`config.mk`:
```
export PLATFORM = asap7
export DESIGN_NAME = dfx_mbist_en_ctrl
export DESIGN_NICKNAME = d
export VERILOG_FILES = /design/src/rtl/dfx_mbist_pkg.sv /design/src/rtl/dfx_sync_2ff.sv /design/src/rtl/dfx_mbist_en_ctrl.sv
export SDC_FILE = /design/constraint.sdc
export NUM_CORES = 1
export LEC_CHECK = 0
export BUFFER_PORTS_ARGS = -buffer_cell BUFx2_ASAP7_75t_R
export CORE_UTILIZATION = 40
export CORNER = BC
export CTS_CLUSTER_SIZE = 28
export DETAILED_ROUTE_END_ITERATION = 7
export SYNTH_ARGS = -nofsm -noshare
export SYNTH_HDL_FRONTEND = slang
export SYNTH_SLANG_ARGS = --single-unit
```
`constraint.sdc`:
```
# times in ps, capacitances in fF
create_clock -name clk -period 410 [get_ports clk]
set_input_delay 41 -clock clk [delete_from_list [all_inputs] [get_ports clk]]
set_output_delay 41 -clock clk [all_outputs]
set_load 0.5 [all_outputs]
```
`src/rtl/dfx_mbist_pkg.sv`:
```
// Shared types for the MBIST enable handshake: FSM state encoding and synchronizer depth.
// Pure declarations, no logic.
package dfx_mbist_pkg;

   typedef enum logic [1:0] {
      IDLE = 2'd0,
      REQ  = 2'd1,
      REL  = 2'd2
   } mbist_hs_state_t;

   localparam int MBIST_SYNC_STAGES = 2;

endpackage

```
`src/rtl/dfx_sync_2ff.sv`:
```
// Single-bit flop-chain synchronizer for signals crossing into core_clk; latency STAGES cycles.
// No flow control; the output follows the input after the chain delay.
module dfx_sync_2ff #(
   parameter int STAGES = 2
) (
   input  logic clk,
   input  logic rst,
   input  logic d,
   output logic q
);

   logic [STAGES-1:0] sync_q;

   always_ff @(posedge clk) begin
      if (rst) begin
         sync_q <= '0;
      end else begin
         sync_q <= {sync_q[STAGES-2:0], d};
      end
   end

   assign q = sync_q[STAGES-1];

endmodule

```
`src/rtl/dfx_mbist_en_ctrl.sv`:
```
// Initiator side of the four-phase MBIST enable handshake, with per-phase timeout and sticky results.
// All outputs are registered; start is accepted only in IDLE and never queued.
module dfx_mbist_en_ctrl
   import dfx_mbist_pkg::*;
#(
   parameter int TO_CYCLES = 8192,
   parameter int CNT_W     = $clog2(TO_CYCLES + 1)
) (
   input  logic clk,
   input  logic rst,
   input  logic start,
   input  logic ack_in,
   input  logic pass_in,
   output logic en_out,
   output logic busy,
   output logic done,
   output logic pass,
   output logic timeout
);

   localparam logic [CNT_W-1:0] CNT_MAX = CNT_W'(TO_CYCLES - 1);

   mbist_hs_state_t  state_q, state_d;
   logic [CNT_W-1:0] cnt_q, cnt_d;
   logic             ack_s, pass_s;
   logic             pass_d, timeout_d, done_d;

   dfx_sync_2ff #(.STAGES(MBIST_SYNC_STAGES)) u_sync_ack (
      .clk (clk),
      .rst (rst),
      .d   (ack_in),
      .q   (ack_s)
   );

   dfx_sync_2ff #(.STAGES(MBIST_SYNC_STAGES)) u_sync_pass (
      .clk (clk),
      .rst (rst),
      .d   (pass_in),
      .q   (pass_s)
   );

   always_comb begin
      state_d   = state_q;
      cnt_d     = (cnt_q == CNT_MAX) ? cnt_q : cnt_q + CNT_W'(1);
      pass_d    = pass;
      timeout_d = timeout;
      done_d    = 1'b0;
      case (state_q)
         IDLE: begin
            cnt_d = cnt_q;
            if (start) begin
               pass_d    = 1'b0;
               timeout_d = 1'b0;
               cnt_d     = '0;
               state_d   = REQ;
            end
         end
         REQ: begin
            // ack takes priority over a timeout expiring on the same cycle
            if (ack_s) begin
               pass_d  = pass_s;
               cnt_d   = '0;
               state_d = REL;
            end else if (cnt_q == CNT_MAX) begin
               timeout_d = 1'b1;
               cnt_d     = '0;
               state_d   = REL;
            end
         end
         REL: begin
            if (!ack_s) begin
               done_d  = 1'b1;
               state_d = IDLE;
            end else if (cnt_q == CNT_MAX && !timeout) begin
               timeout_d = 1'b1;
               done_d    = 1'b1;
               state_d   = IDLE;
            end
         end
         default: begin
            state_d = IDLE;
         end
      endcase
   end

   always_ff @(posedge clk) begin
      if (rst) begin
         state_q <= IDLE;
         cnt_q   <= '0;
         en_out  <= 1'b0;
         busy    <= 1'b0;
         done    <= 1'b0;
         pass    <= 1'b0;
         timeout <= 1'b0;
      end else begin
         state_q <= state_d;
         cnt_q   <= cnt_d;
         en_out  <= (state_d == REQ);
         busy    <= (state_d != IDLE);
         done    <= done_d;
         pass    <= pass_d;
         timeout <= timeout_d;
      end
   end

endmodule

```
Word-level counts from Yosys, hierarchy flattened
Cells that the tools add are included.
{ "word_totals": {"regBits": 25, "elab_cells": 51} }
{ "op_classes": {"addsub": 1, "n_eq_ne": 10, "mux": 21, "bitwise_logic": 1, "reduce_logical": 9} }
{ "ops": {"columns": ["cell", "count"], "rows": [
  ["14-bit 2-to-1 mux", 4],
  ["14-bit one-hot mux with 2 select lines", 1],
  ["14-bit by 1-bit adder with 14-bit output (second input constant)", 1],
  ["14-bit by 13-bit == test with 1-bit output (second input constant)", 1],
  ["2-bit 2-to-1 mux", 5],
  ["1-bit 2-to-1 mux", 8],
  ["2-bit inequality test (second input constant)", 4],
  ["2-bit one-hot mux with 3 select lines", 1],
  ["6-bit AND reduction", 1],
  ["2-bit by 1-bit == test with 1-bit output (second input constant)", 2],
  ["2-bit by 1-bit inequality test with 1-bit output (second input constant)", 2],
  ["2-bit nonzero test", 2],
  ["1-bit one-hot mux with 3 select lines", 1],
  ["3-bit AND reduction", 1],
  ["3-bit nonzero test", 1],
  ["2-bit == test (second input constant)", 1],
  ["2-bit zero test", 1],
  ["1-bit one-hot mux with 2 select lines", 1],
  ["2-bit OR reduction", 1],
  ["1-bit logical AND", 1],
  ["1-bit zero test", 1],
  ["1-bit NOT", 1]
]} }

Logic depth before layout (Yosys ltp)
Gate-level depths: netlist of run 1.
{ "logic_depth": {"ltp_word": 6, "depth_mapped": 7} }

By module
Synthesis of run 1 repeated with hierarchy kept, for this count alone.
{ "unflattened": {"hier_cells": 145, "hier_area_um2": 18.867} }
{ "modules_own_cells": {"columns": ["module", "n_inst", "cells_each", "area_per_inst_um2"], "rows": [
  ["dfx_mbist_en_ctrl", 1, 133, 17.029],
  ["dfx_sync_2ff", 2, 6, 0.919]
]} }

Worst setup path before layout of run 1
OpenSTA, ideal clock, no wires.
{ "synth_timing": {"path_kind": "reg2reg", "start": "reg cnt_q[6]", "end": "reg timeout", "arrival_time_ps": 204.1, "required_ps": 395.0, "path_slack_ps": 190.8, "stages_incl_launch_ff": 7, "path_buffers": 1, "synth_period_minus_slack_ps": 219.2, "path_cell_list": "DFFHQNx1 > OR4x1 > OR5x1 > BUFx6f > OA211x2 > OR5x1 > INVx2"} }
{ "synth_via": {"elab_chain_len": 4, "word_cells_on_any_way": 5} }
{ "synth_rtl": {"columns": ["item", "line", "text"], "rows": [
  ["start: declaration", "dfx_mbist_en_ctrl.sv:24", "logic [CNT_W-1:0] cnt_q, cnt_d;"],
  ["start signal: assignment", "dfx_mbist_en_ctrl.sv:97", "cnt_q <= cnt_d;"],
  ["14-bit by 13-bit == test with 1-bit output (*)", "dfx_mbist_en_ctrl.sv:64, dfx_mbist_en_ctrl.sv:74", null],
  ["1-bit logical AND", "dfx_mbist_en_ctrl.sv:74", "end else if (cnt_q == CNT_MAX && !timeout) begin"],
  ["2-bit inequality test (no source line)", null, null],
  ["6-bit AND reduction (no source line) (*)", null, null],
  ["end signal: assignment", "dfx_mbist_en_ctrl.sv:102", "timeout <= timeout_d;"],
  ["end: declaration", "dfx_mbist_en_ctrl.sv:18", "output logic timeout"]
]} }
Every way passes the cells marked *; elsewhere a longest branch is shown, timed or not.
A chain may end at the register's enable or synchronous reset.

Worst setup path in the final report of run 1
Ends and elaborated chain as after synthesis.

==> out/qor.csv, run 1 <==
stage;metric;value;unit
synthesis;netlist_area;17.1;sq um
place;place_hpwl;195;um
power_and_ir_drop;powerDensity;8060;mW/mm^2
detailed_routing;dr_total_vias;1111;
detailed_routing;avgViaCountPerCell;5.97;
clock_network;cts_tree;built;
sta;setup_viol;0;
place;placed_area;18.6;sq um
place;globalplace.congestion;0.472;
final_layout;drive_above_1_share;29.3;%
power_and_ir_drop;p_comb_share;11.2;%
die;start_util;42.4;%
critical_path;cp-end-kind;flip-flop;
critical_path;crit_type;reg -> reg;
clock_network;clock_path_buffers;2;
job;cap_violations;0;
clock_network;cts-root-buf;BUFx2;
critical_path;endpoint;timeout;
power_and_ir_drop;seqPwrFrac;60.7;%
clock_network;postCtsSetupBuffers;0;
critical_path;startpoint_type;flip-flop;
critical_path;rrSetupSlack;172;ps
power_and_ir_drop;clockPowerShare;28.2;%
sta;relSlewSlack;77.6;%
die;die-area;72.8;sq um
clock_network;ctsHoldBuffers;0;
detailed_routing;drt_iter0_markers;33;
sta;rsz0062_at_grt;false;
synthesis;synth.most_common_cell;DFFHQNx1;
outcome;status;complete, no violations;
die;core_area;40.2;sq um
critical_path;reg2regPathDepth;5;
synthesis;syn_nets;137;
clock_network;cts-resized-gates;0;
synthesis;ys_async_sr_fraction;0;%
synthesis;yosysSeqAreaShare;41.0;%
detailed_routing;remaining_drc_errors;0;
clock_network;clk_pin_slew_worst_paths;30;ps
critical_path;crit_arrival;267;ps
synthesis;synth.top_cells.by_count;24 x DFFHQNx1, 15 x INVx1, 11 x AND2x2, 10 x OR4x1, 9 x AND3x1;
detailed_routing;routed_wl;254;um
critical_path;r2r-start;cnt_q[6];
detailed_routing;wl_m2;109;um
detailed_routing;dr_wl_m3;121;um
sta;hold_violations;0;
synthesis;synth_cells;132;
sta;drv_slew;0;
synthesis;ys_types;23;
die;die_h;8.53;um
detailed_routing;route.m4.wl;18;um
sta;fin_setup_tns;0;ps
detailed_routing;postRouteAntennaNets;0;
die;die_w;8.53;um
grt;gr-total-overflow;0;
min_path;hold_class;in -> reg;
synthesis;netlist.area_leader.share;41.0;%
clock_network;cts_buffers;3;
sta;min_period_over_period;58.0;%
final_layout;syn_to_final_growth;11.1;%
grt;grt_pass1_wl;445;um
detailed_routing;drt_pass1_iterations;4;
synthesis;ys_seq_elements;24;
critical_path;cp.required;439;ps
synthesis;synth_warnings;1;
power_and_ir_drop;p_sw_share;25.3;%
critical_path;startpoint;cnt_q[6];
die;fp-row-count;23;
power_and_ir_drop;power.internal;114;uW
critical_path;worst-path-max-fanout;13;
place;port-buffer-count;9;
detailed_routing;wl_per_cell;1.37;um
sta;final.min_clock_period;238;ps
final_layout;antenna_cells;0;
final_layout;final_area;19.0;sq um
clock_network;cts_sinks;24;
sta;worst_pin_slew;71.7;ps
sta;skew;2.98;ps
synthesis;synth-main-ff-cell;DFFHQNx1;
grt;grt_pass1_vias;1077;
sta;max_freq;4210;MHz
power_and_ir_drop;p_leak;11.1;nW
synthesis;syn_avg_cell_area;0.129;sq um
final_layout;fillerInstances;195;
power_and_ir_drop;p_sw;38.7;uW
clock_network;clock_latency;36;ps
die;io_pins;10;
synthesis;synth_area_leaders;DFFHQNx1 41%, OR4x1 6.0%, AND2x2 5.6%;
final_layout;fin_nets;146;
synthesis;yosys.area.top_type;DFFHQNx1;
grt;grt_max_degree;14;
clock_network;h-tree-depth;1;
critical_path;timing.rr.end;timeout;
power_and_ir_drop;peakVddDrop;0.00213;V
grt;grt_util_all_layers;4.80;%
[worst min path at each step]
stage	startpoint	endpoint	slack, ps	depth (start not counted)
2_1_floorplan	u_sync_ack.sync_q[0]	u_sync_ack.sync_q[1]	33	1
3_3_place_gp	u_sync_ack.sync_q[0]	u_sync_ack.sync_q[1]	33	1
3_5_place_dp	u_sync_ack.sync_q[0]	u_sync_ack.sync_q[1]	33	1
4_1_cts	pass_in	u_sync_pass.sync_q[0]	13	2
5_1_grt	ack_in	u_sync_ack.sync_q[0]	12	2
6_report	pass_in	u_sync_pass.sync_q[0]	13	2
[power groups by stage]
stage	logic (mW)	clock network [mW]	registers [mW]
after floorplan	0.0153	0	0.0952
after global placement	0.0171	0	0.0961
after detailed placement	0.0171	0	0.0962
after CTS	0.0172	0.0440	0.0927
after global routing	0.0180	0.0461	0.0930
final	0.0171	0.0430	0.0927
[sequential cells by signal, indices dropped and copies added, names as in the netlist]
signal              flops
u_sync_ack.sync_q       2
pass                    1
u_sync_pass.sync_q      2
timeout                 1
state_q                 2
busy                    1
cnt_q                  14
done                    1
[logic make-up (layout without fill, tap and decap cells)]
group	count (synthesis)	after routing	synth area share, %
xor+xnor	5	5	4.70
simple gates	56	56	30.3
buf+inv	21	29	6.75
flops	24	24	41.0
compound gates	26	26	17.3
[layout make-up]
| type | count | area [sq um] | area share, % |
|---|---|---|---|
| flip-flops and latches | 24 | 7.00 | 36.9 |
| multi-input cells | 87 | 8.91 | 47.0 |
| repair buffers | 9 | 0.656 | 3.46 |
| inverters | 16 | 0.714 | 3.77 |
| well taps | 46 | 1.34 | 7.08 |
| clock buffers | 4 | 0.335 | 1.77 |
[through the flow]
stage | power [mW] | hold WS (ps) | util, % | std cells | worst slack, ps
6_report | 0.153 | 13.4 | 47.1 | 186 | 172
5_1_grt | 0.157 | 11.5 | 47.1 | 186 | 165
4_1_cts | 0.154 | 12.9 | 47.1 | 186 | 174
3_5_place_dp | 0.113 | 33.4 | 46.3 | 182 | 168
3_3_place_gp | 0.113 | 33.2 | 46.3 | 182 | 173
2_1_floorplan | 0.111 | 32.8 | - | 132 | 191
[per-layer routing]
metal  part of all wire, %  track usage [%]  up-vias
M7                       0                0        -
M6                       0                0        0
M5                     2.0             1.24        0
M4                     7.1             1.60       11
M3                      48             9.20       55
M2                      43             11.4      574
M1                       -                -      471
[critical path: stages (launching register included)]
cell and delay (ps):
DFFHQNx1 50, OR4x1 40, OR5x1 63, OA211x2 36
OR5x1 34, INVx2 6
[cells in the final DEF (no fill, tap or decap), types with 2 or more instances in the layout]
cell,n
OA211x2,4
AND3x1,9
INVx1,15
NOR2x1,6
OAI21x1,3
XNOR2x2,5
OR3x1,4
AO21x1,5
AND4x1,4
AOI21x1,7
OR5x1,2
OR2x2,2
NAND2x1,8
BUFx2,12
OA21x2,4
DFFHQNx1,24
OR4x1,10
AND2x2,11
Power figures use the tool's default switching activity.
==> run 2: changes to the inputs <==
==> constraint.sdc (replaced) <==
# times in ps, capacitances in fF
create_clock -name clk -period 249 [get_ports clk]
set_input_delay 24.9 -clock clk [delete_from_list [all_inputs] [get_ports clk]]
set_output_delay 24.9 -clock clk [all_outputs]
set_load 0.5 [all_outputs]
==> out/qor.csv, run 2 (same netlist as run 1, synthesis figures left out) <==
stage;metric;value;unit;change
outcome;status;complete, no violations;;
grt;grt_max_degree;13;;-1
final_layout;syn_to_final_growth;14.4;%;
critical_path;cp-end-kind;flip-flop;;
detailed_routing;wl_m2;118;um;+8.3%
place;globalplace.congestion;0.489;;+3.7%
sta;fin_setup_tns;0;ps;unchanged
detailed_routing;wl_per_cell;1.38;um;+1.3%
clock_network;clk_pin_slew_worst_paths;29;ps;about the same
die;io_pins;10;;unchanged
sta;holdWs;4.31;ps;-9.09 ps
place;place_inst;188;;+3.3%
sta;relSlewSlack;78.4;%;+0.84 points
power_and_ir_drop;peakVddDrop;0.00336;V;+58%
critical_path;reg2regPathDepth;5;;unchanged
grt;grt_util_all_layers;5.08;%;+0.27 points
die;start_util;42.4;%;unchanged
sta;worst_pin_slew;69.0;ps;-2.68 ps
sta;min_period_over_period;93.3;%;+35 points
sta;final.min_clock_period;232;ps;-5.32 ps
final_layout;largest_reg_flops;14;;unchanged
sta;max_freq;4300;MHz;+2.3%
min_path;hold_class;in -> reg;;
critical_path;crit_top_cell;AOI21x1;;
sta;fin_ws;16.7;ps;-156 ps
clock_network;cts_tree;built;;
die;core_area;40.2;sq um;unchanged
critical_path;cp.depth;5;;unchanged
clock_network;postCtsSetupBuffers;0;;unchanged
clock_network;cts-resized-gates;0;;unchanged
sta;skew;3.12;ps;+0.141 ps
final_layout;drive_above_1_share;32.7;%;+3.4 points
critical_path;rrSetupSlack;17;ps;-156 ps
final_layout;fin_nets;154;;+5.5%
die;fp-row-count;23;;unchanged
final_layout;largest-register;cnt_q;;
place;placed_area;19.1;sq um;+2.8%
critical_path;timing.rr.end;cnt_q[3];;
grt;grt_pass1_vias;1075;;-0.19%
clock_network;h-tree-depth;1;;unchanged
final_layout;layout_commonest_cell;DFFHQNx1;;
critical_path;max_stage_delay;63;ps;about the same
final_layout;final_area;19.5;sq um;+2.9%
sta;setup_viol;0;;unchanged
sta;drv_slew;0;;unchanged
detailed_routing;route.m4.wl;17;um;-5.6%
die;die_w;8.53;um;unchanged
critical_path;crit_arrival;270;ps;+3 ps
final_layout;seqCellArea;7.00;sq um;unchanged
critical_path;startpoint_type;flip-flop;;
critical_path;crit_chain;OR4x1 > OR5x1 > AOI21x1 > AOI21x1 > OA211x2;;
detailed_routing;routed_wl;267;um;+5.1%
critical_path;r2r-start;cnt_q[7];;
die;die_h;8.53;um;unchanged
final_layout;multi_input_area;8.91;sq um;unchanged
place;port-buffer-count;9;;unchanged
critical_path;path_delay_family;simple AND/OR/NAND/NOR gates;;
final_layout;fillerInstances;214;;+9.7%
place;place_hpwl;203;um;+4.4%
final_layout;mostFrequentLayoutCells;24 x DFFHQNx1, 15 x INVx1, 14 x BUFx2;;
power_and_ir_drop;powerDensity;12300;mW/mm^2;+53%
job;cap_violations;0;;unchanged
final_layout;fin_cells;193;;+3.8%
detailed_routing;postRouteAntennaNets;0;;unchanged
die;die-area;72.8;sq um;unchanged
final_layout;antenna_cells;0;;unchanged
clock_network;cts_buffers;3;;unchanged
clock_network;clock_path_buffers;2;;unchanged
critical_path;worst-path-max-fanout;12;;-1
place;dp_slack;12.3;ps;-156 ps
detailed_routing;remaining_drc_errors;0;;unchanged
critical_path;cp.required;287;ps;-152 ps
detailed_routing;avgViaCountPerCell;6.08;;+1.8%
critical_path;startpoint;cnt_q[7];;
detailed_routing;drt_pass1_iterations;2;;-2
detailed_routing;dr_wl_m3;123;um;+1.7%
clock_network;ctsHoldBuffers;2;;+2
critical_path;crit_slowest_cell;OR5x1;;
sta;rsz0062_at_grt;false;;
clock_network;cts_sinks;24;;unchanged
grt;grt_pass1_wl;465;um;+4.5%
sta;hold_violations;0;;unchanged
clock_network;clock_latency;36;ps;about the same
grt;gr-total-overflow;0;;unchanged
detailed_routing;drt_iter0_markers;75;;+130%
critical_path;crit_type;reg -> reg;;
critical_path;path_buf_inv;0;;-1
power_and_ir_drop;p_leak;12.0;nW;+8.5%
clock_network;cts-root-buf;BUFx2;;
detailed_routing;dr_total_vias;1173;;+5.6%
critical_path;endpoint;cnt_q[3];;
[run 2: cell count changes in the layout (fill, tap and decap cells not counted)]
cell    delta
BUFx2      +2
BUFx4f     -1
BUFx3      +6
[run 2: worst min-delay path by stage]
stage | start | endpoint | slack [ps] | cells after the start
after floorplan | ack_in | u_sync_ack.sync_q[0] | 27 | 1
after global placement | u_sync_ack.sync_q[0] | u_sync_ack.sync_q[1] | 33 | 1
after detailed placement | u_sync_pass.sync_q[0] | u_sync_pass.sync_q[1] | 33 | 1
after CTS | rst | cnt_q[10] | 4 | 2
after global routing | rst | cnt_q[10] | 5 | 2
final | rst | cnt_q[10] | 4 | 2
[run 2: report_power, final]
| group | switching [mW] | internal [mW] | total, mW | leakage (nW) |
|---|---|---|---|---|
| registers | 0.00403 | 0.149 | 0.153 | 3.93 |
| clock network | 0.0421 | 0.0166 | 0.0587 | 0.130 |
| logic | 0.0149 | 0.0137 | 0.0286 | 7.96 |
[run 2: metrics by stage]
step / utilization [%] / power, mW
6_report: 48.5 / 0.240
5_1_grt: 48.5 / 0.246
4_1_cts: 48.5 / 0.241
3_5_place_dp: 47.6 / 0.186
3_3_place_gp: 47.6 / 0.186
2_1_floorplan: - / 0.182
[run 2: area by class of cell]
| type | instances | share of cell area, % |
|---|---|---|
| Multi-Input combinational cell | 87 | 45.7 |
| Sequential cell | 24 | 35.9 |
| Tap cell | 46 | 6.88 |
| Timing Repair Buffer | 17 | 6.80 |
| Inverter | 16 | 3.66 |
| Clock buffer | 3 | 1.12 |
[run 2: routing by layer]
layer / global-route usage [%] / vias up / part of all wire (%)
M7: 0 / - / 0
M6: 0 / 0 / 0
M5: 1.12 / 0 / 2.6
M4: 1.77 / 9 / 6.4
M3: 9.38 / 46 / 46
M2: 12.5 / 632 / 44
M1: - / 486 / -
==> run 3: changes to the inputs <==
--- a/config.mk
+++ b/config.mk
@@ -5,6 +5,7 @@
 export SDC_FILE = /design/constraint.sdc
 export NUM_CORES = 1
 export LEC_CHECK = 0
+export ABC_AREA = 1
 export BUFFER_PORTS_ARGS = -buffer_cell BUFx2_ASAP7_75t_R
 export CORE_UTILIZATION = 40
 export CORNER = BC
==> out/qor.csv, run 3 <==
stage;metric;value;unit;change
synthesis;ys_async_sr_fraction;0;%;unchanged
critical_path;crit_top_cell;NOR2x2;;
synthesis;synth-main-ff-cell;DFFHQNx1;;
power_and_ir_drop;peakVddDrop;0.00242;V;-28%
final_layout;mostFrequentLayoutCells;25 x INVx1, 25 x NOR2x1, 24 x DFFHQNx1;;
place;place_hpwl;241;um;+19%
sta;relSlewSlack;80.2;%;+1.8 points
detailed_routing;dr_wl_m3;142;um;+15%
critical_path;crit_slowest_cell;DFFHQNx1;;
min_path;hold_class;in -> reg;;
place;port-buffer-count;9;;unchanged
power_and_ir_drop;powerDensity;11700;mW/mm^2;-5.0%
sta;fin_setup_tns;0;ps;unchanged
power_and_ir_drop;power.total;264;uW;+10%
synthesis;synth_cells;164;;+24%
die;die_w;9.07;um;+6.4%
synthesis;syn_nets;169;;+23%
grt;grt_pass1_wl;535;um;+15%
detailed_routing;remaining_drc_errors;0;;unchanged
detailed_routing;dr_total_vias;1307;;+11%
grt;grt_pass1_vias;1297;;+21%
detailed_routing;wl_per_cell;1.31;um;-5.6%
final_layout;largest-register;cnt_q;;
final_layout;fillerInstances;254;;+19%
grt;gr-total-overflow;0;;unchanged
final_layout;fin_nets;185;;+20%
critical_path;worst-path-max-fanout;8;;-4
die;start_util;42.2;%;-0.15 points
synthesis;yosysSeqAreaShare;35.0;%;-6.1 points
die;die-area;82.3;sq um;+13%
die;die_h;9.07;um;+6.4%
synthesis;synth_area_leaders;DFFHQNx1 35%, NOR2x1 11%, OAI21x1 7.6%;;
clock_network;cts_sinks;24;;unchanged
sta;holdWs;7.24;ps;+2.94 ps
critical_path;startpoint_type;flip-flop;;
sta;setup_viol;0;;unchanged
die;core_area;47.4;sq um;+18%
critical_path;cp.required;278;ps;-9 ps
clock_network;cts_buffers;3;;unchanged
sta;drv_slew;0;;unchanged
synthesis;netlist_area;20.0;sq um;+17%
clock_network;cts-root-buf;BUFx2;;
synthesis;synth_warnings;1;;unchanged
sta;min_period_over_period;87.1;%;-6.2 points
detailed_routing;routed_wl;299;um;+12%
synthesis;ys_types;21;;-8.7%
sta;fin_ws;32.1;ps;+15.4 ps
sta;max_freq;4610;MHz;+7.1%
synthesis;yosys.area.top_type;DFFHQNx1;;
clock_network;clock_latency;38;ps;+2 ps
critical_path;crit_arrival;246;ps;-24 ps
clock_network;h-tree-depth;1;;unchanged
clock_network;clk_pin_slew_worst_paths;33;ps;+4 ps
detailed_routing;postRouteAntennaNets;0;;unchanged
final_layout;largest_reg_flops;14;;unchanged
synthesis;netlist.area_leader.share;35.0;%;-6.1 points
job;cap_violations;0;;unchanged
final_layout;fin_cells;229;;+19%
detailed_routing;drt_pass1_iterations;4;;+2
critical_path;cp-end-kind;flip-flop;;
detailed_routing;wl_m2;130;um;+10%
sta;final.min_clock_period;217;ps;-15.4 ps
synthesis;synth.top_cells.by_count;25 x INVx1, 25 x NOR2x1, 24 x DFFHQNx1, 16 x NAND2x1, 13 x OAI21x1;;
sta;worst_pin_slew;63.3;ps;-5.71 ps
die;fp-row-count;25;;+8.7%
place;globalplace.congestion;0.491;;+0.33%
clock_network;cts_tree;built;;
place;place_inst;222;;+18%
critical_path;crit_chain;NOR2x2 > NAND2x2 > NOR2x2 > NAND2x2 > NOR2x2 > AOI21x1 > OAI21x1 > NOR2x1;;
sta;skew;4.58;ps;+1.46 ps
grt;grt_max_degree;15;;+2
power_and_ir_drop;p_leak;11.8;nW;-1.9%
die;io_pins;10;;unchanged
detailed_routing;drt_iter0_markers;15;;-80%
final_layout;drive_above_1_share;18.4;%;-14 points
detailed_routing;route.m4.wl;16;um;-5.9%
sta;hold_violations;0;;unchanged
critical_path;crit_type;reg -> reg;;
grt;grt_util_all_layers;5.23;%;+0.16 points
final_layout;antenna_cells;0;;unchanged
final_layout;syn_to_final_growth;12.8;%;
detailed_routing;avgViaCountPerCell;5.71;;-6.1%
synthesis;syn_avg_cell_area;0.122;sq um;-5.6%
synthesis;ys_seq_elements;24;;unchanged
critical_path;max_stage_delay;54;ps;-9 ps
sta;rsz0062_at_grt;false;;
place;dp_slack;30.6;ps;+18.3 ps
clock_network;clock_path_buffers;2;;unchanged
outcome;status;complete, no violations;;
critical_path;path_buf_inv;0;;unchanged
critical_path;path_delay_family;simple AND/OR/NAND/NOR gates;;
==> run 3: worst paths after layout <==
check	startpoint	to	slack (ps)	cells past startpoint
min	ack_in	u_sync_ack.sync_q[0]	7	3
max reg2reg	cnt_q[0]	cnt_q[9]	32	8
min reg2reg	u_sync_pass.sync_q[0]	u_sync_pass.sync_q[1]	35	1
max	cnt_q[0]	cnt_q[9]	32	8
==> run 3: logic make-up (layout without fill, tap and decap cells) <==
kind of cell | count (synthesis) | in the layout | synth area share, %
AOI/OAI and AO/OA | 39 | 39 | 21.3
xor gates and xnor gates | 2 | 2 | 1.60
and+or+nand+nor | 71 | 71 | 35.6
DFF | 24 | 24 | 35.0
buffers and inverters | 28 | 43 | 6.48
==> run 3: timing repair <==
action                                  CTS  global route
setup buffers                             0             0
endpoints found under the hold margin     4             0
hold buffers                              3             0
gates resized for setup                   0             0
endpoints found under the setup margin    0             0
==> run 3: worst min-delay path, cell delays in order <==
cell and delay [ps]:
BUFx2 10, BUFx2 12, AND2x2 12
==> run 3: stage by stage <==
stage                     utilization, %  cell area (sq um)
final                               47.7               22.6
after global routing                47.7               22.6
after CTS                           47.7               22.6
after detailed placement            46.6               22.1
after global placement              46.6               22.1
after floorplan                        -               20.0
==> run 3: cell type report <==
class | instances | area (sq um) | area share, %
sequential | 24 | 7.00 | 31.0
multi-input combinational | 112 | 11.7 | 51.9
clock buffer | 3 | 0.219 | 0.968
clock inverter | 1 | 0.0729 | 0.323
inverter | 26 | 1.15 | 5.10
timing repair buffer | 13 | 0.962 | 4.26
tap | 50 | 1.46 | 6.46
==> run 3: power by group <==
part	switching (mW)	total, mW	internal, mW
registers	0.00546	0.156	0.151
clock network	0.0464	0.0653	0.0189
logic	0.0257	0.0424	0.0168
total	0.0775	0.264	0.186
==> run 3: metal layers <==
metal / vias to the layer above / share of wire (%) / GRT usage, %
M7: - / 0 / 0
M4: 12 / 5.4 / 1.60
M6: 0 / 0 / 0
M1: 556 / - / -
M3: 37 / 47 / 10.1
M5: 0 / 3.3 / 2.11
M2: 702 / 43 / 11.6
